This design was run with modified .lib files in place of the original ASAP7 PDK's. Gate delays, capacitances and power were changed (see the excerpt below), so these are not the results of the original ASAP7. The PDK's .lef, .gds and wire RC files are unchanged.

## config.mk

```make
export PLATFORM = asap7
export DESIGN_NAME = lsu_rmw
export DESIGN_NICKNAME = d
export VERILOG_FILES = /design/src/rtl/lsu_rmw.sv
export SDC_FILE = /design/constraint.sdc
export NUM_CORES = 1
export LEC_CHECK = 0
export BUFFER_PORTS_ARGS = -buffer_cell BUFx2_ASAP7_75t_R
export CAP_MARGIN = 20
export CORE_UTILIZATION = 35
export CORNER = TC
export CTS_CLUSTER_SIZE = 25
export DETAILED_ROUTE_END_ITERATION = 7
export GPL_ROUTABILITY_DRIVEN = 0
export SYNTH_ARGS = -nofsm -noshare
export SYNTH_HDL_FRONTEND = slang
export SYNTH_SLANG_ARGS = --single-unit
export TC_NLDM_LIB_FILES = /design/modified/asap7sc7p5t_AO_RVT_TT_nldm_211120.lib /design/modified/asap7sc7p5t_INVBUF_RVT_TT_nldm_220122.lib /design/modified/asap7sc7p5t_OA_RVT_TT_nldm_211120.lib /design/modified/asap7sc7p5t_SIMPLE_RVT_TT_nldm_211120.lib /design/modified/asap7sc7p5t_SEQ_RVT_TT_nldm_220123.lib
```

## constraint.sdc

```tcl
# times in ps, capacitances in fF
create_clock -name i_clk -period 292 [get_ports i_clk]
set_input_delay 58.4 -clock i_clk [delete_from_list [all_inputs] [get_ports i_clk]]
set_output_delay 58.4 -clock i_clk [all_outputs]
set_load 5 [all_outputs]
```

## src/rtl/lsu_rmw.sv

```systemverilog
// Load/store unit in front of a word-only data memory: aligns loads and turns byte/half stores into read-modify-write.
// Optional performance counters are compiled in with LSU_PERF_CNT_EN.
module lsu_rmw #(
  parameter logic [31:0] MEM_BASE       = 32'h0000_0000,
  parameter int unsigned MEM_SIZE_BYTES = 1024
) (
  input  logic        i_clk,
  input  logic        i_rst_n,
  input  logic        i_req_valid,
  output logic        o_req_ready,
  input  logic        i_req_we,
  input  logic [2:0]  i_funct3,
  input  logic [31:0] i_addr,
  input  logic [31:0] i_wdata,
  output logic        o_rsp_valid,
  output logic        o_rsp_err,
  output logic [31:0] o_rsp_rdata,
  output logic        o_mem_we,
  output logic [31:0] o_mem_addr,
  output logic [31:0] o_mem_wdata,
`ifdef LSU_PERF_CNT_EN
  output logic [31:0] o_cnt_load,
  output logic [31:0] o_cnt_store,
  output logic [31:0] o_cnt_err,
`endif
  input  logic [31:0] i_mem_rdata
);

  typedef enum logic [2:0] {
    S_IDLE, S_ERR, S_SETUP, S_LOAD, S_ST_W, S_RMW_RD, S_RMW_WR
  } state_e;

  state_e      state_q, state_d;
  logic        we_q, we_d;
  logic [2:0]  funct3_q, funct3_d;
  logic [31:0] addr_q, addr_d;
  logic [31:0] wdata_q, wdata_d;
  logic        rsp_valid_q, rsp_valid_d;
  logic        rsp_err_q, rsp_err_d;
  logic [31:0] rsp_rdata_q, rsp_rdata_d;
  logic [31:0] mem_addr_q, mem_addr_d;
  logic [31:0] mem_wdata_q, mem_wdata_d;

  function automatic logic req_bad(input logic we, input logic [2:0] f3, input logic [31:0] a);
    logic        illegal;
    logic        misaligned;
    logic        out_of_range;
    logic [32:0] limit;
    limit        = {1'b0, MEM_BASE} + 33'(MEM_SIZE_BYTES);
    illegal      = we ? (f3 > 3'b010)
                      : !(f3 inside {3'b000, 3'b001, 3'b010, 3'b100, 3'b101});
    misaligned   = ((f3[1:0] == 2'b01) && a[0]) || ((f3[1:0] == 2'b10) && (a[1:0] != 2'b00));
    out_of_range = (a < MEM_BASE) || ({1'b0, a} >= limit);
    return illegal || misaligned || out_of_range;
  endfunction

  function automatic logic [31:0] load_extend(input logic [2:0] f3, input logic [1:0] off,
                                              input logic [31:0] word);
    logic [7:0]  b;
    logic [15:0] h;
    logic [31:0] r;
    b = word[{off, 3'b000} +: 8];
    h = word[{off[1], 4'b0000} +: 16];
    case (f3)
      3'b000:  r = {{24{b[7]}}, b};
      3'b100:  r = {24'h0, b};
      3'b001:  r = {{16{h[15]}}, h};
      3'b101:  r = {16'h0, h};
      default: r = word;
    endcase
    return r;
  endfunction

  function automatic logic [31:0] merge_lanes(input logic [2:0] f3, input logic [1:0] off,
                                              input logic [31:0] old, input logic [31:0] wd);
    logic [31:0] m;
    m = old;
    if (f3[1:0] == 2'b00) m[{off, 3'b000} +: 8] = wd[7:0];
    else                  m[{off[1], 4'b0000} +: 16] = wd[15:0];
    return m;
  endfunction

  always_comb begin
    state_d     = state_q;
    we_d        = we_q;
    funct3_d    = funct3_q;
    addr_d      = addr_q;
    wdata_d     = wdata_q;
    rsp_valid_d = 1'b0;
    rsp_err_d   = 1'b0;
    rsp_rdata_d = rsp_rdata_q;
    mem_addr_d  = mem_addr_q;
    mem_wdata_d = mem_wdata_q;
    case (state_q)
      S_IDLE: begin
        if (i_req_valid) begin
          we_d     = i_req_we;
          funct3_d = i_funct3;
          addr_d   = i_addr;
          wdata_d  = i_wdata;
          state_d  = req_bad(i_req_we, i_funct3, i_addr) ? S_ERR : S_SETUP;
        end
      end
      S_ERR: begin
        rsp_valid_d = 1'b1;
        rsp_err_d   = 1'b1;
        rsp_rdata_d = 32'h0;
        state_d     = S_IDLE;
      end
      // Address (and full-word store data) are registered here so MEM sees only flop outputs.
      S_SETUP: begin
        mem_addr_d = {addr_q[31:2], 2'b00};
        if (!we_q) begin
          state_d = S_LOAD;
        end else if (funct3_q == 3'b010) begin
          mem_wdata_d = wdata_q;
          state_d     = S_ST_W;
        end else begin
          state_d = S_RMW_RD;
        end
      end
      S_LOAD: begin
        rsp_valid_d = 1'b1;
        rsp_rdata_d = load_extend(funct3_q, addr_q[1:0], i_mem_rdata);
        state_d     = S_IDLE;
      end
      S_RMW_RD: begin
        mem_wdata_d = merge_lanes(funct3_q, addr_q[1:0], i_mem_rdata, wdata_q);
        state_d     = S_RMW_WR;
      end
      S_ST_W, S_RMW_WR: begin
        rsp_valid_d = 1'b1;
        rsp_rdata_d = 32'h0;
        state_d     = S_IDLE;
      end
      default: state_d = S_IDLE;
    endcase
  end

  always_ff @(posedge i_clk or negedge i_rst_n) begin
    if (!i_rst_n) begin
      state_q     <= S_IDLE;
      we_q        <= 1'b0;
      funct3_q    <= 3'b000;
      addr_q      <= 32'h0;
      wdata_q     <= 32'h0;
      rsp_valid_q <= 1'b0;
      rsp_err_q   <= 1'b0;
      rsp_rdata_q <= 32'h0;
      mem_addr_q  <= 32'h0;
      mem_wdata_q <= 32'h0;
    end else begin
      state_q     <= state_d;
      we_q        <= we_d;
      funct3_q    <= funct3_d;
      addr_q      <= addr_d;
      wdata_q     <= wdata_d;
      rsp_valid_q <= rsp_valid_d;
      rsp_err_q   <= rsp_err_d;
      rsp_rdata_q <= rsp_rdata_d;
      mem_addr_q  <= mem_addr_d;
      mem_wdata_q <= mem_wdata_d;
    end
  end

  assign o_req_ready = (state_q == S_IDLE);
  assign o_rsp_valid = rsp_valid_q;
  assign o_rsp_err   = rsp_err_q;
  assign o_rsp_rdata = rsp_rdata_q;
  assign o_mem_we    = (state_q == S_ST_W) || (state_q == S_RMW_WR);
  assign o_mem_addr  = mem_addr_q;
  assign o_mem_wdata = mem_wdata_q;

`ifdef LSU_PERF_CNT_EN
  logic [31:0] cnt_load_q, cnt_store_q, cnt_err_q;

  // Each counter steps on the same edge that raises the matching response pulse.
  always_ff @(posedge i_clk or negedge i_rst_n) begin
    if (!i_rst_n) begin
      cnt_load_q  <= 32'h0;
      cnt_store_q <= 32'h0;
      cnt_err_q   <= 32'h0;
    end else begin
      if (state_q == S_LOAD) cnt_load_q <= cnt_load_q + 32'd1;
      if ((state_q == S_ST_W) || (state_q == S_RMW_WR)) cnt_store_q <= cnt_store_q + 32'd1;
      if (state_q == S_ERR) cnt_err_q <= cnt_err_q + 32'd1;
    end
  end

  assign o_cnt_load  = cnt_load_q;
  assign o_cnt_store = cnt_store_q;
  assign o_cnt_err   = cnt_err_q;
`endif

endmodule

```

## asap7_excerpts/config.mk

```make
# From asap7/config.mk (excerpt)
# The design's config.mk overrides what is set with ?=.
export DONT_USE_CELLS          = *x1p*_ASAP7* *xp*_ASAP7*
export DONT_USE_CELLS          += SDF* ICG*
export IO_PLACER_H             ?= M4
export IO_PLACER_V             ?= M5
export PLACE_DENSITY ?= 0.60
export MIN_ROUTING_LAYER       ?= M2
export MIN_CLK_ROUTING_LAYER   ?= M4
export MAX_ROUTING_LAYER       ?= M7
```

## asap7_excerpts/tech.lef

```lef
# From asap7/lef/asap7_tech_1x_201209.lef (excerpt)
LAYER M2
  TYPE ROUTING ;
  DIRECTION HORIZONTAL ;
  WIDTH 0.018 ;
  PITCH 0.045 0.036 ;
END M2
LAYER M3
  TYPE ROUTING ;
  DIRECTION VERTICAL ;
  PITCH 0.036 ;
  WIDTH 0.018 ;
END M3
LAYER M4
  TYPE ROUTING ;
  DIRECTION HORIZONTAL ;
  PITCH 0.048 ;
  WIDTH 0.024 ;
END M4
LAYER M5
  TYPE ROUTING ;
  DIRECTION VERTICAL ;
  PITCH 0.048 ;
  WIDTH 0.024 ;
END M5
LAYER M6
  TYPE ROUTING ;
  DIRECTION HORIZONTAL ;
  PITCH 0.064 ;
  WIDTH 0.032 ;
END M6
LAYER M7
  TYPE ROUTING ;
  DIRECTION VERTICAL ;
  PITCH 0.064 ;
  WIDTH 0.032 ;
  TYPE ROUTING ;
  DIRECTION VERTICAL ;
END M7
# From asap7/lef/asap7sc7p5t_28_R_1x_220121a.lef (excerpt)
SITE asap7sc7p5t
  CLASS CORE ;
  SIZE 0.054 BY 0.270 ;
END asap7sc7p5t
```

## asap7_excerpts/setRC.tcl

```tcl
# From asap7/setRC.tcl (excerpt)
# Resistance in kohm and capacitance in fF, per um of wire. Final timing uses extracted values instead.
set_layer_rc -layer M2 -resistance 4.62311E-02 -capacitance 1.84542E-01
set_layer_rc -layer M3 -resistance 3.63251E-02 -capacitance 1.53955E-01
set_layer_rc -layer M4 -resistance 2.03083E-02 -capacitance 1.89434E-01
set_layer_rc -layer M5 -resistance 1.93005E-02 -capacitance 1.71593E-01
set_layer_rc -layer M6 -resistance 1.18619E-02 -capacitance 1.76146E-01
set_layer_rc -layer M7 -resistance 1.25311E-02 -capacitance 1.47030E-01
set_wire_rc -signal -resistance 3.23151E-02 -capacitance 1.73323E-01
set_wire_rc -clock -resistance 5.13971E-02 -capacitance 1.44549E-01
```

## asap7_excerpts/modified/cells.lib

```liberty
/* Modified .lib (not the original ASAP7 values) */
/* An excerpt, not the whole library; the values are the modified ones that the flow read. Cells:
   for some kinds of gate, the type with the most total area after synthesis (run 1). It also covers
   part of the worst setup path after synthesis (run 1). Delay tables are given for some arcs of
   that path, cut to the rows and columns near its slews and loads. Further tables are examples,
   with their first few index points only. Units and nominal conditions, the same in each file, are
   given once. Everything else is left out. */
/* /design/modified/asap7sc7p5t_AO_RVT_TT_nldm_211120.lib (modified) */
library (asap7sc7p5t_AO_RVT_TT_nldm_211120) {
  delay_model : table_lookup;
  capacitive_load_unit (1,ff);
  leakage_power_unit : "1pW";
  time_unit : "1ps";
  voltage_unit : "1V";
  nom_voltage : 0.7;
  lu_table_template (delay_template_7x7_x1) {
    variable_1 : input_net_transition;
    variable_2 : total_output_net_capacitance;
  }
  power_lut_template (power_template_7x7_x1) {
    variable_1 : input_transition_time;
    variable_2 : total_output_net_capacitance;
  }
  cell (AO21x1_ASAP7_75t_R) {
    area : 0.08748;
    leakage_power () {
      value : 171.08;
    }
    pin (Y) {
      direction : output;
      function : "(A1 * A2) + (B)";
      max_capacitance : 46.08;
      internal_power () {
        related_pin : "B";
        when : "(!A1 * !A2)";
        rise_power (power_template_7x7_x1) {
          index_1 ("5, 10");
          index_2 ("0.72, 1.44");
          values ( \
            "0.206187, 0.214457", \
            "0.1977, 0.205503" \
          );
        }
      }
    }
    pin (A1) {
      direction : input;
      capacitance : 0.611627;
    }
    pin (A2) {
      direction : input;
      capacitance : 0.627022;
    }
    pin (B) {
      direction : input;
      capacitance : 0.627811;
    }
  }
  cell (AO21x2_ASAP7_75t_R) {
    area : 0.10206;
    pin (Y) {
      direction : output;
      function : "(A1 * A2) + (B)";
      max_capacitance : 92.16;
      timing () {
        related_pin : "A2";
        timing_sense : positive_unate;
        timing_type : combinational;
        cell_rise (delay_template_7x7_x1) {
          index_1 ("10, 20");
          index_2 ("1.44, 2.88");
          values ( \
            "23.8197, 27.8086", \
            "27.1135, 31.1624" \
          );
        }
      }
    }
    pin (A1) {
      direction : input;
      capacitance : 0.611973;
    }
    pin (A2) {
      direction : input;
      capacitance : 0.62898;
    }
    pin (B) {
      direction : input;
      capacitance : 0.629691;
    }
  }
}
/* /design/modified/asap7sc7p5t_INVBUF_RVT_TT_nldm_220122.lib (modified) */
library (asap7sc7p5t_INVBUF_RVT_TT_nldm_211120) {
  lu_table_template (delay_template_7x7_x1) {
    variable_1 : input_net_transition;
    variable_2 : total_output_net_capacitance;
  }
  cell (BUFx2_ASAP7_75t_R) {
    area : 0.0729;
    leakage_power () {
      value : 223.739;
    }
    pin (Y) {
      direction : output;
      function : "A";
      max_capacitance : 92.16;
    }
    pin (A) {
      direction : input;
      capacitance : 0.454137;
    }
  }
  cell (BUFx6f_ASAP7_75t_R) {
    area : 0.1458;
    pin (Y) {
      direction : output;
      function : "A";
      max_capacitance : 184.32;
      timing () {
        related_pin : "A";
        timing_sense : positive_unate;
        timing_type : combinational;
        cell_rise (delay_template_7x7_x1) {
          index_1 ("20, 40, 80");
          index_2 ("2.88, 5.76");
          values ( \
            "13.4133, 15.0499", \
            "16.803, 18.4897", \
            "21.425, 23.1908" \
          );
        }
      }
    }
    pin (A) {
      direction : input;
      capacitance : 1.02244;
    }
  }
  cell (INVx1_ASAP7_75t_R) {
    area : 0.04374;
    leakage_power () {
      value : 60.3674;
    }
    pin (Y) {
      direction : output;
      function : "!A";
      max_capacitance : 46.08;
      timing () {
        related_pin : "A";
        timing_sense : negative_unate;
        timing_type : combinational;
        cell_rise (delay_template_7x7_x1) {
          index_1 ("20, 40, 80");
          index_2 ("2.88, 5.76");
          values ( \
            "27.9373, 42.8439", \
            "37.2717, 52.7497", \
            "51.1377, 71.7019" \
          );
        }
      }
    }
    pin (A) {
      direction : input;
      capacitance : 0.576533;
    }
  }
}
/* /design/modified/asap7sc7p5t_OA_RVT_TT_nldm_211120.lib (modified) */
library (asap7sc7p5t_OA_RVT_TT_nldm_211120) {
  lu_table_template (delay_template_7x7_x1) {
    variable_1 : input_net_transition;
    variable_2 : total_output_net_capacitance;
  }
  cell (OA21x2_ASAP7_75t_R) {
    area : 0.10206;
    leakage_power () {
      value : 165.374;
    }
    pin (Y) {
      direction : output;
      function : "(A1 * B) + (A2 * B)";
      max_capacitance : 92.16;
      timing () {
        related_pin : "A2";
        timing_sense : positive_unate;
        timing_type : combinational;
        cell_rise (delay_template_7x7_x1) {
          index_1 ("5, 10, 20");
          index_2 ("2.88, 5.76, 11.52");
          values ( \
            "26.0942, 32.9661, 45.6769", \
            "27.6833, 34.5521, 47.2666", \
            "31.092, 37.9541, 50.6901" \
          );
        }
      }
    }
    pin (A1) {
      direction : input;
      capacitance : 0.510309;
    }
    pin (A2) {
      direction : input;
      capacitance : 0.5381;
    }
    pin (B) {
      direction : input;
      capacitance : 0.526842;
    }
  }
}
/* /design/modified/asap7sc7p5t_SIMPLE_RVT_TT_nldm_211120.lib (modified) */
library (asap7sc7p5t_SIMPLE_RVT_TT_nldm_211120) {
  lu_table_template (delay_template_7x7_x1) {
    variable_1 : input_net_transition;
    variable_2 : total_output_net_capacitance;
  }
  power_lut_template (power_template_7x7_x1) {
    variable_1 : input_transition_time;
    variable_2 : total_output_net_capacitance;
  }
  cell (AND2x2_ASAP7_75t_R) {
    area : 0.08748;
    leakage_power () {
      value : 269.615;
    }
    pin (Y) {
      direction : output;
      function : "(A * B)";
      max_capacitance : 92.16;
    }
    pin (A) {
      direction : input;
      capacitance : 0.372161;
    }
    pin (B) {
      direction : input;
      capacitance : 0.405268;
    }
  }
  cell (AND3x1_ASAP7_75t_R) {
    area : 0.08748;
    pin (Y) {
      direction : output;
      function : "(A * B * C)";
      max_capacitance : 46.08;
      timing () {
        related_pin : "B";
        timing_sense : positive_unate;
        timing_type : combinational;
        cell_rise (delay_template_7x7_x1) {
          index_1 ("40, 80");
          index_2 ("0.72, 1.44");
          values ( \
            "33.2814, 37.511", \
            "39.7022, 43.9602" \
          );
        }
      }
    }
    pin (A) {
      direction : input;
      capacitance : 0.454111;
    }
    pin (B) {
      direction : input;
      capacitance : 0.425822;
    }
    pin (C) {
      direction : input;
      capacitance : 0.425263;
    }
  }
  cell (NAND2x1_ASAP7_75t_R) {
    area : 0.08748;
    leakage_power () {
      value : 135.029;
    }
    pin (Y) {
      direction : output;
      function : "(!A) + (!B)";
      max_capacitance : 46.08;
      timing () {
        related_pin : "A";
        timing_sense : negative_unate;
        timing_type : combinational;
        cell_rise (delay_template_7x7_x1) {
          index_1 ("5, 10, 20");
          index_2 ("0.72, 1.44, 2.88");
          values ( \
            "10.0658, 12.9411, 18.5491", \
            "11.7297, 14.6994, 20.2887", \
            "15.2782, 18.1919, 23.8505" \
          );
        }
      }
    }
    pin (A) {
      direction : input;
      capacitance : 1.00999;
    }
    pin (B) {
      direction : input;
      capacitance : 1.01014;
    }
  }
  cell (NOR2x1_ASAP7_75t_R) {
    area : 0.08748;
    leakage_power () {
      value : 129.659;
    }
    pin (Y) {
      direction : output;
      function : "(!A * !B)";
      max_capacitance : 46.08;
      timing () {
        related_pin : "A";
        timing_sense : negative_unate;
        timing_type : combinational;
        cell_rise (delay_template_7x7_x1) {
          index_1 ("5, 10");
          index_2 ("0.72, 1.44");
          values ( \
            "7.59685, 9.89336", \
            "8.8276, 11.1422" \
          );
        }
      }
      internal_power () {
        related_pin : "B";
        rise_power (power_template_7x7_x1) {
          index_1 ("5, 10, 20");
          index_2 ("0.72, 1.44");
          values ( \
            "0.296505, 0.302316", \
            "0.287105, 0.296046", \
            "0.280651, 0.285415" \
          );
        }
      }
    }
    pin (A) {
      direction : input;
      capacitance : 0.951292;
    }
    pin (B) {
      direction : input;
      capacitance : 0.966321;
    }
  }
  cell (OR4x1_ASAP7_75t_R) {
    area : 0.10206;
    leakage_power () {
      value : 127.022;
    }
    pin (Y) {
      direction : output;
      function : "(A) + (B) + (C) + (D)";
      max_capacitance : 46.08;
      timing () {
        related_pin : "A";
        timing_sense : positive_unate;
        timing_type : combinational;
        cell_rise (delay_template_7x7_x1) {
          index_1 ("5, 10");
          index_2 ("0.72, 1.44");
          values ( \
            "9.85244, 12.0904", \
            "11.0897, 13.3171" \
          );
        }
      }
    }
    pin (A) {
      direction : input;
      capacitance : 0.429246;
    }
    pin (B) {
      direction : input;
      capacitance : 0.397336;
    }
    pin (C) {
      direction : input;
      capacitance : 0.394399;
    }
    pin (D) {
      direction : input;
      capacitance : 0.408407;
    }
  }
  cell (TIEHIx1_ASAP7_75t_R) {
    area : 0.04374;
    leakage_power () {
      value : 1.13111;
    }
    pin (H) {
      direction : output;
      function : "1";
    }
  }
  cell (XNOR2x2_ASAP7_75t_R) {
    area : 0.16038;
    leakage_power () {
      value : 449.42;
    }
    pin (Y) {
      direction : output;
      function : "(A * B) + (!A * !B)";
      max_capacitance : 92.16;
      timing () {
        related_pin : "A";
        timing_sense : positive_unate;
        timing_type : combinational;
        when : "B";
        cell_rise (delay_template_7x7_x1) {
          index_1 ("5, 10, 20");
          index_2 ("1.44, 2.88");
          values ( \
            "16.0878, 18.8028", \
            "16.936, 19.6507", \
            "18.5876, 21.2933" \
          );
        }
      }
    }
    pin (A) {
      direction : input;
      capacitance : 0.914296;
    }
    pin (B) {
      direction : input;
      capacitance : 0.883927;
    }
  }
}
/* /design/modified/asap7sc7p5t_SEQ_RVT_TT_nldm_220123.lib (modified) */
library (asap7sc7p5t_SEQ_RVT_TT_nldm_220123) {
  lu_table_template (delay_template_7x7) {
    variable_1 : input_net_transition;
    variable_2 : total_output_net_capacitance;
  }
  power_lut_template (passive_power_template_7x1) {
    variable_1 : input_transition_time;
  }
  cell (DFFASRHQNx1_ASAP7_75t_R) {
    area : 0.37908;
    leakage_power () {
      value : 467.459;
    }
    pin (QN) {
      direction : output;
      function : "IQN";
      max_capacitance : 46.08;
      timing () {
        related_pin : "CLK";
        timing_sense : non_unate;
        timing_type : rising_edge;
        cell_fall (delay_template_7x7) {
          index_1 ("5, 10, 20");
          index_2 ("2.88, 5.76");
          values ( \
            "73.9377, 88.7098", \
            "75.8399, 90.612", \
            "79.5368, 94.3115" \
          );
        }
      }
    }
    pin (CLK) {
      direction : input;
      capacitance : 0.41198;
      internal_power () {
        when : "(!D * !RESETN * !SETN * !QN)";
        rise_power (passive_power_template_7x1) {
          index_1 ("5, 10, 20");
          values ( \
            "0.299056, 0.295801, 0.290335" \
          );
        }
      }
    }
    pin (D) {
      direction : input;
      capacitance : 0.499894;
    }
    pin (RESETN) {
      direction : input;
      capacitance : 0.658413;
    }
    pin (SETN) {
      direction : input;
      capacitance : 0.960711;
    }
    ff (IQN,IQNN) {
      clear : "!SETN";
      clocked_on : "CLK";
      next_state : "!D";
      preset : "!RESETN";
    }
  }
}
```

# results with the modified .lib
== Word level (Yosys, flattened, before mapping) ==
Index checks and enable logic that the tools add are counted.
Cells by class
  shift-type cells: 6
  $add $sub $neg: 2
  order comparisons: 2
  reduce and logical (&&, ||, !) cells: 19
  equal/unequal tests: 19
  multiplexer cells: 16
Operators with widths (number)
  one-hot mux 32 bit (2 select lines): 2
  one-hot mux 32 bit (4 select lines): 1
  2-to-1 mux 32 bit: 3
  bitwise mux 32 bit: 2
  greater-or-equal comparator 32 x 11 -> 1 bit, second input constant: 1
  variable shift 16 x 7 -> 32 bit, first input constant: 1
  variable shift 8 x 7 -> 32 bit, first input constant: 1
  indexed part select 16 x 7 -> 32 bit: 1
  indexed part select 32 x 6 -> 16 bit: 1
  indexed part select 32 x 6 -> 8 bit: 1
  indexed part select 8 x 7 -> 32 bit: 1
  == test 3 bit, second input constant: 7
  negation 5 -> 7 bit: 2
  == test 3 x 2 -> 1 bit, second input constant: 4
  == test 3 x 1 -> 1 bit, second input constant: 3
  zero test 3 bit: 3
  one-hot mux 3 bit (3 select lines): 1
  2-to-1 mux 3 bit: 2
  inequality test 2 bit, second input constant: 3
  nonzero test 2 bit: 3
  nonzero test 5 bit: 1
  logical OR 1 bit: 4
  2-to-1 mux 1 bit: 4
  OR reduction 4 bit: 1
  10 further kinds: 11
Word-level totals
  bits of input ports: 103
  output and inout port bits: 100
  bits in registers: 167

== Depth between registers and ports, before layout ==
Gate-level depths: netlist (run 1).
  word-level depth: 9
  mapped depth: 9
  gate-level depth less buffers: 5

== Least setup slack after synthesis (run 1) ==
OpenSTA, ideal clock, no wires.
  kind: reg-to-reg
  start point: register addr_q[0]
  end point: register rsp_rdata_q[21], in the netlist o_rsp_rdata[21]
  stages on the path, launching flop included: 7
  required time: 266.7 ps
  period minus slack after synthesis: 285.7 ps
  setup time: 25.3 ps
  path buffers: 1
  path slack: 6.3 ps
  data arrival time: 260.4 ps
  path through: DFFASRHQNx1 -> INVx1 -> AND3x1 -> AO21x2 -> OA21x2 -> BUFx6f -> AO221x1
Between the ends
  word-level cells in the longest chain between the ends: 3
RTL lines
  from (decl): RTL line 36  | logic [31:0] addr_q, addr_d;
  from (signal assigned): RTL line 156  | addr_q <= addr_d;
  indexed part select 32 x 6 -> 8 bit: RTL line 62  | b = word[{off, 3'b000} +: 8];
  one-hot mux 32 bit (4 select lines): RTL line 64  | case (f3)
  one-hot mux 32 bit (2 select lines): RTL line 94  | case (state_q)
  to (signal assigned): RTL line 160  | rsp_rdata_q <= rsp_rdata_d;
  to (decl): RTL line 40  | logic [31:0] rsp_rdata_q, rsp_rdata_d;
No other way between the ends.
A chain may end at the register's enable or synchronous reset.

== Final worst setup path (run 1) ==
  start point: register funct3_q[0]
  end point: register mem_wdata_q[1], in the netlist o_mem_wdata[1]
Between the ends
  word-level cells in the longest chain between the ends: 3
  elaborated cells on any way between the ends: 6
RTL lines
  from (decl): RTL line 35  | logic [2:0] funct3_q, funct3_d;
  from (signal assigned): RTL line 155  | funct3_q <= funct3_d;
  == test 3 x 2 -> 1 bit or zero test 2 bit (tied branches): RTL line 115, 78
  inequality test 2 bit (no line) or 2-to-1 mux 32 bit (tied branches)
  AND reduction 3 bit (no line) or one-hot mux 32 bit (2 select lines) (tied branches)
  to (signal assigned): RTL line 162  | mem_wdata_q <= mem_wdata_d;
  to (decl): RTL line 42  | logic [31:0] mem_wdata_q, mem_wdata_d;
Several ways; a longest one is shown, not always the timed one.

== The excerpt's cells in the synthesized netlist (run 1) ==
Cells by type
  DFFASRHQNx1: number 167, area 63.306 µm²
  AO21x1: number 110, area 9.623 µm²
  NOR2x1: number 79, area 6.911 µm²
  INVx1: number 121, area 5.293 µm²
  NAND2x1: number 59, area 5.161 µm²
  OA21x2: number 49, area 5.001 µm²
  BUFx2: number 53, area 3.864 µm²
  AND2x2: number 19, area 1.662 µm²
  AND3x1: number 16, area 1.400 µm²
  OR4x1: number 8, area 0.816 µm²
  BUFx6f: number 3, area 0.437 µm²
  XNOR2x2: number 1, area 0.160 µm²
  AO21x2: number 1, area 0.102 µm²
  TIEHIx1: number 1, area 0.044 µm²
  types not in the excerpt (17): number 133, area 17.234 µm²
  all cells: number 820, area 121.014 µm²

== Cell delays on the worst setup path before layout (run 1) ==
OpenSTA, ideal clock, no wires.
Launch
  kind: reg-to-reg
  launch clock arrival: 0.0 ps
Arcs
  DFFASRHQNx1: arc CLK->QN, edges rise->fall, input slew 0.0 ps, load 3.71 fF, cell delay 76.3 ps, arrival at the output 76.3 ps
  INVx1: arc A->Y, edges fall->rise, input slew 47.8 ps, load 4.95 fF, cell delay 51.8 ps, arrival at the output 128.1 ps
  AND3x1: arc B->Y, edges rise->rise, input slew 68.5 ps, load 0.63 fF, cell delay 37.3 ps, arrival at the output 165.4 ps
  AO21x2: arc A2->Y, edges rise->rise, input slew 14.6 ps, load 1.99 fF, cell delay 26.9 ps, arrival at the output 192.3 ps
  OA21x2: arc A2->Y, edges rise->rise, input slew 15.9 ps, load 4.16 fF, cell delay 32.7 ps, arrival at the output 225.1 ps
  BUFx6f: arc A->Y, edges rise->rise, input slew 25.6 ps, load 5.23 fF, cell delay 15.7 ps, arrival at the output 240.8 ps
  AO221x1: arc C->Y, edges rise->rise, input slew 8.4 ps, load 0.50 fF, cell delay 19.6 ps, arrival at the output 260.4 ps
At the end point
  data arrival time: 260.4 ps
  required time: 266.7 ps
  path slack: 6.3 ps

# results with the modified .lib
==> results of run 1 <==
==> cell families after synthesis <==
| group | Yosys count | synth area share (%) |
|---|---|---|
| and+or+nand+nor | 194 | 14.2 |
| xor gates and xnor gates | 1 | 0.133 |
| AOI/OAI and AO/OA | 274 | 25.0 |
| buffers and inverters | 182 | 8.29 |
| other | 2 | 0.0723 |
| DFF | 167 | 52.3 |
==> repair_timing <==
action                     in CTS  in global routing
pin swaps                       1                  0
hold buffers                    0                  1
resized for setup               3                  0
setup endpoints to repair      24                 16
hold endpoints to repair        0                  2
gates cloned                    0                  0
setup buffers                   1                  1
==> power groups by stage <==
stage	Clock (mW)	Combinational, mW	Sequential (mW)
4_1_cts	0.715	1.14	1.04
2_1_floorplan	0	0.994	1.02
5_1_grt	0.734	1.18	1.04
6_report	0.708	1.14	1.04
3_3_place_gp	0	1.12	1.05
3_5_place_dp	0	1.13	1.05
==> metrics by stage <==
stage                     area (um2)  total power [mW]  setup WS [ps]  std cells
after floorplan                  128              2.01           6.31        987
after global routing             152              2.96           6.07       1339
final                            152              2.88           17.5       1339
after detailed placement         146              2.17          -7.08       1304
after CTS                        152              2.89           3.93       1337
after global placement           146              2.17          -1.72       1304
==> synth_stat cells (all sizes together) (2+ instances only) <==
library cell / number
OR3: 3
OR4: 8
OA22: 3
AND4: 2
AO22: 23
AOI22: 3
OA211: 9
OAI21: 7
NAND2: 59
AOI21: 12
AO222: 13
OA21: 49
AO21: 111
INV: 121
BUF: 61
AO221: 28
OR2: 7
AO32: 12
AND3: 16
OAI22: 3
NOR2: 79
AND2: 19
DFFASRHQN: 167
==> sequential cells by signal (all words and copies together) (netlist names) <==
register and count:
addr_q 32, funct3_q 3, o_mem_addr 30, o_mem_wdata 32, o_rsp_err 1, o_rsp_rdata 32
o_rsp_valid 1, state_q 3, wdata_q 32, we_q 1
==> path summary, 6_finish.rpt <==
check	start	to	slack, ps	cells past startpoint
max	funct3_q[0]$_DFFE_PN0P_	o_mem_wdata[1]$_DFFE_PN0P_	17	5
min	i_rst_n	wdata_q[18]$_DFFE_PN0P_	10	2
max reg2reg	funct3_q[0]$_DFFE_PN0P_	o_mem_wdata[1]$_DFFE_PN0P_	17	5
min reg2reg	o_mem_wdata[16]$_DFFE_PN0P_	o_mem_wdata[16]$_DFFE_PN0P_	64	1
max in group asynchronous	i_rst_n	o_mem_addr[14]$_DFFE_PN0P_	190	3
min in group i_clk	i_wdata[10]	wdata_q[10]$_DFFE_PN0P_	20	2
==> area by class of cell <==
type | count | share of cell area, %
Clock inverter | 13 | 0.814
Tie cell | 169 | 4.86
Tap cell | 136 | 2.61
Clock buffer | 19 | 2.79
Multi-Input combinational cell | 469 | 31.3
Timing Repair Buffer | 245 | 12.5
Inverter | 121 | 3.49
Sequential cell | 167 | 41.6
==> worst max-delay path, cell delays in order (launching register included) <==
cell	delay, ps
DFFASRHQNx1_ASAP7_75t_R	77
AND2x2_ASAP7_75t_R	42
AO21x2_ASAP7_75t_R	44
NAND2x2_ASAP7_75t_R	29
AO221x1_ASAP7_75t_R	34
OA21x2_ASAP7_75t_R	24
==> metal layers <==
layer	vias up	share of wire, %	routed length [um]	GRT usage (%)
M1	3336	-	-	-
M2	5081	38	1190	20.1
M3	620	48	1470	17.3
M4	115	10	324	3.56
M5	0	3.5	107	2.43
M6	0	0	0	0
M7	-	0	0	0
==> run summary, run 1 <==
### Drt
- number of vias per cell: 6.83
- total vias in the final route: 9,152
- total routed wirelength: 3100 um
- remaining number of nets flagged by the antenna check after routing: 0
- Initial DRC Count: 303
- drt drc: 0
- routed wirelength normalized by instance count: 2.32 um
- length of the first detailed-routing pass in iterations: 4

### Synthesis
- number of flip-flops and latches in the synthesized netlist: 167
- ranking of synthesized cells by area: DFFASRHQNx1_ASAP7_75t_R, AO21x1_ASAP7_75t_R, NOR2x1_ASAP7_75t_R
- register area share after synthesis: 52.3%
- Ys Warns: 1
- post-synthesis instance total: 820
- Synth async-reset ratio: 100%
- commonest register cell after synthesis: DFFASRHQNx1_ASAP7_75t_R
- distinct cell type count of the synthesized netlist: 31
- Avg Synthesized Cell Area: 0.148 um2
- library cell with the largest summed area after synthesis: DFFASRHQNx1_ASAP7_75t_R
- fraction of synthesized cell area taken by the top area cell type: 52.3%
- synthesized area: 121 um2

### Floorplanning
- Horiz. Die Dim: 20.6 um
- overall die area: 424 um2
- placement row count: 68
- die height: 20.6 um
- starting density of the core: 35.6%
- IO Pins: 203
- core area: 340 um2

### Pwr
- portion of total power attributed to the clock network: 24.6%
- sequential fraction of design power: 35.9%
- internal power of the cells: 2.01 mW
- Psw: 0.876 mW
- P_leak: 169 nW
- worst voltage drop across the vdd grid: 6.81 mV
- Net Sw Frac: 30.4%
- fraction of power consumed by combinational cells: 39.5%
- Pwr Density: 18,900 nW/um2

### Final layout
- fraction of layout cells with a size suffix above 1: 31.8%
- commonest cells after routing, fill and taps aside: BUFx2_ASAP7_75t_R, DFFASRHQNx1_ASAP7_75t_R, TIEHIx1_ASAP7_75t_R
- synthesis-to-layout area growth: 25.7%
- antenna cell count: 0
- multi-input logic area: 47.7 um2
- fin nets: 1,293
- number of inserted filler cells in the final layout: 1,813
- Final Util: 44.7%
- commonest non-fill, non-tap cell in the layout: BUFx2_ASAP7_75t_R
- register area: 63.3 um2

### Critical path
- critical path data required time: 325 ps
- critical path endpoint category: flop
- maximum fanout encountered on the critical timing path: 9
- endpoint arrival time on the critical path: 308 ps
- worst setup path category: reg -> reg
- startpoint kind of the worst setup timing path: flop

### Global route
- wire length of the first global-routing pass: 4660 um
- global route overflow: 0
- pin count of the biggest net entering global routing: 62
- via count of the first global-routing pass: 8,306
- overall track demand over capacity in global routing: 8.84%

### Timing
- ratio of final minimum period to clock period: 94.0%
- achievable clock frequency: 3640 MHz
- number of max-slew violations in the final report: 0
- final hold violations: 0
- relative slew slack: 58.4%
- setup skew after layout: 4.64 ps
- total setup violations reported at the end of the flow: 0
- setup repair after global routing missed its margin: no
- smallest hold slack: 10.2 ps
- setup TNS: 0 ps
- transition time at the pin with the least slew margin: 133 ps
- minimum clock period after layout: 275 ps

### Job
- number of maximum-capacitance violations: 0

### CTS
- Reg clk slew, reported paths: 12 ps
- number of buffers created by CTS: 17
- clock sink count: 167
- Longest Clk Path Bufs: 2
- clock tree root driver cell: BUFx4_ASAP7_75t_R
- clock latency on the worst-skew pair: 55 ps
- clock tree from TritonCTS: built
- number of H-tree levels: 4

### Placed design
- # port buffers: 200
- placed wire-length estimate: 2370 um

### Outcome
- run status: completed

### Worst hold path
- worst hold path class: in -> async

Power figures use the tool's default switching activity.
==> run 2: changes to the inputs <==
--- a/config.mk
+++ b/config.mk
@@ -7,11 +7,13 @@
 export LEC_CHECK = 0
 export BUFFER_PORTS_ARGS = -buffer_cell BUFx2_ASAP7_75t_R
 export CAP_MARGIN = 20
+export CORE_MARGIN = 1.2
 export CORE_UTILIZATION = 35
 export CORNER = TC
 export CTS_CLUSTER_SIZE = 25
 export DETAILED_ROUTE_END_ITERATION = 7
 export GPL_ROUTABILITY_DRIVEN = 0
+export MAX_ROUTING_LAYER = M5
 export SYNTH_ARGS = -nofsm -noshare
 export SYNTH_HDL_FRONTEND = slang
 export SYNTH_SLANG_ARGS = --single-unit
# results with the modified .lib
==> run 2 against run 1 <==
Hold slack got worse by 1.7 ps. Final cell count rose by 0.37%. Clock-buffer cell count rose by 9. Global-route usage rose by 2.5 points.
==> run summary, run 2 (synthesis gave the netlist of run 1 again) <==
### Pwr
- P_leak: 174 nW
- worst voltage drop across the vdd grid: 6.40 mV
- Pwr Density: 19,800 nW/um2

### Timing
- relative slew slack: 58.9%
- final hold violations: 0
- transition time at the pin with the least slew margin: 132 ps
- setup skew after layout: 5.58 ps
- minimum clock period after layout: 276 ps
- setup repair after global routing missed its margin: no
- achievable clock frequency: 3620 MHz
- total setup violations reported at the end of the flow: 0
- Worst Slack Setup Final: 15.8 ps
- number of max-slew violations in the final report: 0
- ratio of final minimum period to clock period: 94.6%

### CTS
- clock sink count: 167
- clock tree root driver cell: BUFx4_ASAP7_75t_R
- Reg clk slew, reported paths: 13 ps
- clock tree from TritonCTS: built
- number of buffers created by CTS: 17
- Longest Clk Path Bufs: 2
- number of H-tree levels: 4
- clock latency on the worst-skew pair: 55 ps

### Critical path
- endpoint arrival time on the critical path: 306 ps
- flop-to-flop setup slack: 16 ps
- FF-to-FF path depth: 6
- critical path data required time: 322 ps
- startpoint of the lowest-slack register-to-register path: funct3_q[1]$_DFFE_PN0P_
- critical path endpoint category: flop
- worst setup path category: reg -> reg
- worst reg2reg endpoint: o_mem_wdata[6]$_DFFE_PN0P_
- maximum fanout encountered on the critical timing path: 10
- startpoint kind of the worst setup timing path: flop
- Worst Setup SP: funct3_q[1]$_DFFE_PN0P_

### Drt
- total routed wirelength: 3170 um
- routed wirelength normalized by instance count: 2.36 um
- remaining number of nets flagged by the antenna check after routing: 0
- length of the first detailed-routing pass in iterations: 4
- total vias in the final route: 9,201
- drt drc: 0
- number of vias per cell: 6.85
- Initial DRC Count: 355

### Placed design
- # port buffers: 200
- Post-Place Worst Slack: -24.5 ps
- placed wire-length estimate: 2450 um
- placed instance count: 1,306

### Final layout
- antenna cell count: 0
- Final Util: 45.3%
- number of inserted filler cells in the final layout: 1,763
- commonest non-fill, non-tap cell in the layout: BUFx2_ASAP7_75t_R
- synthesis-to-layout area growth: 27.2%
- commonest cells after routing, fill and taps aside: BUFx2_ASAP7_75t_R, DFFASRHQNx1_ASAP7_75t_R, TIEHIx1_ASAP7_75t_R
- final non-filler cell total: 1,344
- fin nets: 1,298
- fraction of layout cells with a size suffix above 1: 32.1%

### Global route
- wire length of the first global-routing pass: 4730 um
- via count of the first global-routing pass: 8,365
- global route overflow: 0
- overall track demand over capacity in global routing: 11.4%
- pin count of the biggest net entering global routing: 57

### Outcome
- run status: completed

### Floorplanning
- IO Pins: 203
- placement row count: 68
- Horiz. Die Dim: 21.0 um
- starting density of the core: 35.6%
- die height: 21.0 um
- core area: 340 um2
- overall die area: 441 um2

### Job
- number of maximum-capacitance violations: 0

### Worst hold path
- worst hold path class: in -> async

[run 2: cell types whose count changed in the layout (fill, tap and decap cells not counted), sizes merged]
cell / previous run / this run
BUF: 264 / 278
INV: 134 / 125
[run 2: worst max-delay path by stage]
stage	to	cells after the start
2_1_floorplan	o_rsp_rdata[21]$_DFFE_PN0P_	6
3_3_place_gp	o_mem_wdata[5]$_DFFE_PN0P_	5
3_5_place_dp	o_mem_wdata[7]$_DFFE_PN0P_	5
4_1_cts	o_rsp_rdata[24]$_DFFE_PN0P_	6
5_1_grt	o_mem_wdata[9]$_DFFE_PN0P_	5
6_report	o_mem_wdata[6]$_DFFE_PN0P_	6
[run 2: worst max-delay path: stages (launching register included)]
cell and delay, ps:
DFFASRHQNx1_ASAP7_75t_R 65, BUFx3_ASAP7_75t_R 21, AND2x2_ASAP7_75t_R 32, AO21x2_ASAP7_75t_R 44, AO21x1_ASAP7_75t_R 30, OA211x2_ASAP7_75t_R 40, AOI21x1_ASAP7_75t_R 15
[run 2: per-stage QoR]
step	setup TNS [ps]	power [mW]	hold slack [ps]	area [um2]
final	0	3.05	8.55	154
after global routing	0	3.13	6.36	154
after CTS	0	3.05	10.2	154
after detailed placement	-456	2.18	63.7	146
after global placement	-306	2.17	63.2	146
after floorplan	0	2.01	35.1	128
[run 2: repair_timing]
item	4_1_cts	5_1_grt
gates resized for setup	4	0
pin swaps	1	1
setup endpoints to repair	28	16
hold buffers	0	0
setup buffers	3	3
[run 2: layout make-up]
| type | instances | area (um2) | share of cell area [%] |
|---|---|---|---|
| well taps | 136 | 3.97 | 2.58 |
| flip-flops and latches | 167 | 63.3 | 41.1 |
| clock inverters | 4 | 0.321 | 0.208 |
| tie cells | 169 | 7.39 | 4.80 |
| repair buffers | 250 | 19.5 | 12.7 |
| inverters | 121 | 5.32 | 3.46 |
| multi-input cells | 469 | 47.7 | 31.0 |
| clock buffers | 28 | 6.49 | 4.21 |
[run 2: power breakdown]
group	internal (mW)	total, mW	switching [mW]
logic	0.692	1.16	0.465
clock network	0.613	0.856	0.243
registers	0.883	1.03	0.151
[run 2: routing by layer]
layer	routed length, um	GRT usage (%)	share of wire, %	vias up
M4	315	3.23	9.9	127
M2	1260	20.2	40	5129
M3	1460	16.5	46	599
M5	139	2.98	4.4	0
M7	0	-	0	-
M1	-	-	-	3346
M6	0	-	0	0
==> run 3: changes to the inputs <==
--- a/config.mk
+++ b/config.mk
@@ -8,12 +8,14 @@
 export BUFFER_PORTS_ARGS = -buffer_cell BUFx2_ASAP7_75t_R
 export CAP_MARGIN = 20
 export CORE_MARGIN = 1.2
-export CORE_UTILIZATION = 35
+export CORE_UTILIZATION = 50
 export CORNER = TC
 export CTS_CLUSTER_SIZE = 25
 export DETAILED_ROUTE_END_ITERATION = 7
 export GPL_ROUTABILITY_DRIVEN = 0
 export MAX_ROUTING_LAYER = M5
+export PLACE_DENSITY = 0.78
+export SETUP_SLACK_MARGIN = 2.0
 export SYNTH_ARGS = -nofsm -noshare
 export SYNTH_HDL_FRONTEND = slang
 export SYNTH_SLANG_ARGS = --single-unit
# results with the modified .lib
==> run 3 against run 2 <==
Register-to-register slack worse by 5 ps. Cell area is 1.4% lower. Via count is 0.93% higher. Clock skew is 1.3 ps lower. Largest power group unchanged. Sequential cell count stayed put. Maximum frequency is 1.7% lower. Final cell count is 1.8% lower. Sequential share of layout area is 0.59 points higher. Clock power is 22% lower. First-iteration DRC count is 24% lower.
==> run summary, run 3 (synthesis gave the netlist of run 1 again) <==
### Outcome
- run status: completed

### Global route
- fraction of M4 tracks used by global routing: 3.12%
- global route overflow: 0
- M3 Use GR: 21.7%
- via count of the first global-routing pass: 8,546
- overall track demand over capacity in global routing: 14.2%
- routing usage on M2: 25.1%
- wire length of the first global-routing pass: 4460 um
- layer with the highest usage after global routing: M2
- pin count of the biggest net entering global routing: 67

### CTS
- clock latency on the worst-skew pair: 53 ps
- clock sink count: 167
- clock tree root driver cell: BUFx4_ASAP7_75t_R
- number of buffers created by CTS: 17
- clock tree from TritonCTS: built
- Reg clk slew, reported paths: 11 ps
- number of H-tree levels: 4
- Longest Clk Path Bufs: 2

### Final layout
- fin nets: 1,296
- commonest non-fill, non-tap cell in the layout: BUFx2_ASAP7_75t_R
- commonest cells after routing, fill and taps aside: BUFx2_ASAP7_75t_R, DFFASRHQNx1_ASAP7_75t_R, TIEHIx1_ASAP7_75t_R
- final non-filler cell total: 1,320
- antenna cell count: 0
- number of inserted filler cells in the final layout: 1,286
- fraction of layout cells with a size suffix above 1: 32.0%
- synthesis-to-layout area growth: 25.4%

### Critical path
- flop-to-flop setup slack: 11 ps
- crit path cell chain: INVx1, AND3x1, BUFx3, BUFx6f, OA21x2
- number of buffer and inverter instances along the worst setup path: 3
- kind of cell adding the most delay to the critical path: flip-flops
- startpoint kind of the worst setup timing path: flop
- maximum fanout encountered on the critical timing path: 61
- endpoint arrival time on the critical path: 312 ps
- Critical Path Max Stage Delay: 75 ps
- critical path endpoint category: flop
- critical path data required time: 323 ps
- worst setup path category: reg -> reg
- slowest stage cell on the critical path: DFFASRHQNx1_ASAP7_75t_R

### Timing
- relative slew slack: 40.0%
- setup skew after layout: 4.31 ps
- number of max-slew violations in the final report: 0
- total setup violations reported at the end of the flow: 0
- minimum clock period after layout: 281 ps
- ratio of final minimum period to clock period: 96.3%
- setup repair after global routing missed its margin: no
- final hold violations: 0
- achievable clock frequency: 3560 MHz
- smallest hold slack: 3.85 ps
- transition time at the pin with the least slew margin: 192 ps

### Pwr
- Pwr Density: 18,800 nW/um2
- worst voltage drop across the vdd grid: 8.10 mV
- P_leak: 168 nW

### Drt
- routed wirelength normalized by instance count: 2.20 um
- total vias in the final route: 9,287
- Initial DRC Count: 269
- remaining number of nets flagged by the antenna check after routing: 0
- drt drc: 0
- number of vias per cell: 7.04
- total routed wirelength: 2900 um
- length of the first detailed-routing pass in iterations: 4

### Floorplanning
- overall die area: 322 um2
- die height: 18.0 um
- Horiz. Die Dim: 18.0 um
- core area: 239 um2
- starting density of the core: 50.7%
- IO Pins: 203
- placement row count: 57

### Placed design
- placed wire-length estimate: 2250 um
- # port buffers: 200
- placed instance count: 1,282

### Job
- number of maximum-capacitance violations: 0

### Worst hold path
- worst hold path class: in -> async

==> run 3: cell count changes in the layout (fill, tap and decap cells not counted), moves of 2 or more <==
cell | previous run | this run
INVx6_ASAP7_75t_R | 1 | 3
BUFx6f_ASAP7_75t_R | 9 | 7
BUFx24_ASAP7_75t_R | 6 | 1
BUFx4f_ASAP7_75t_R | 3 | 0
INVx5_ASAP7_75t_R | 0 | 4
==> run 3: cell type report <==
class / instances / area, um2 / area share (%)
clock buffer: 19 / 3.88 / 2.56
tie: 169 / 7.39 / 4.87
inverter: 121 / 5.31 / 3.50
tap: 114 / 3.32 / 2.19
sequential: 167 / 63.3 / 41.7
multi-input combinational: 469 / 47.7 / 31.4
timing repair buffer: 248 / 19.2 / 12.6
clock inverter: 13 / 1.69 / 1.11
==> run 3: routing by layer <==
layer | vias to the layer above | wire, um
M4 | 136 | 348
M6 | 0 | 0
M2 | 5063 | 1010
M3 | 746 | 1410
M7 | - | 0
M1 | 3342 | -
M5 | 0 | 137
==> run 3: report_power, final <==
part	total [mW]	internal [mW]	switching (mW)
clock network	0.666	0.407	0.259
registers	1.04	0.882	0.157
logic	1.15	0.690	0.456
total	2.85	1.98	0.872
==> run 3: path summary, 6_finish.rpt <==
path | from | to | depth (start not counted)
setup / recovery | state_q[1]$_DFFE_PN0P_ | o_mem_addr[3]$_DFFE_PN0P_ | 5
min in group i_clk | i_addr[29] | addr_q[29]$_DFFE_PN0P_ | 2
hold / removal | i_rst_n | o_mem_addr[30]$_DFFE_PN0P_ | 2
max in group asynchronous | i_rst_n | o_mem_addr[9]$_DFFE_PN0P_ | 3
hold reg to reg | o_mem_wdata[16]$_DFFE_PN0P_ | o_mem_wdata[16]$_DFFE_PN0P_ | 1
setup reg to reg | state_q[1]$_DFFE_PN0P_ | o_mem_addr[3]$_DFFE_PN0P_ | 5
==> run 3: timing repair <==
item	in CTS	in global routing
pin swaps	1	1
setup endpoints to repair	24	17
resized for setup	3	1
hold endpoints to repair	0	1
hold buffers	0	1
setup buffers	0	5
==> run 3: stage by stage <==
stage	setup TNS [ps]	area, um2	setup WS [ps]	utilization, %	power (mW)
after floorplan	0	128	6.31	-	2.01
after global placement	-33.8	146	-4.90	61.0	2.16
after detailed placement	-133	146	-9.69	61.0	2.17
after CTS	0	151	7.23	63.4	2.84
after global routing	0	152	12.0	63.6	2.92
final	0	152	10.9	63.6	2.85
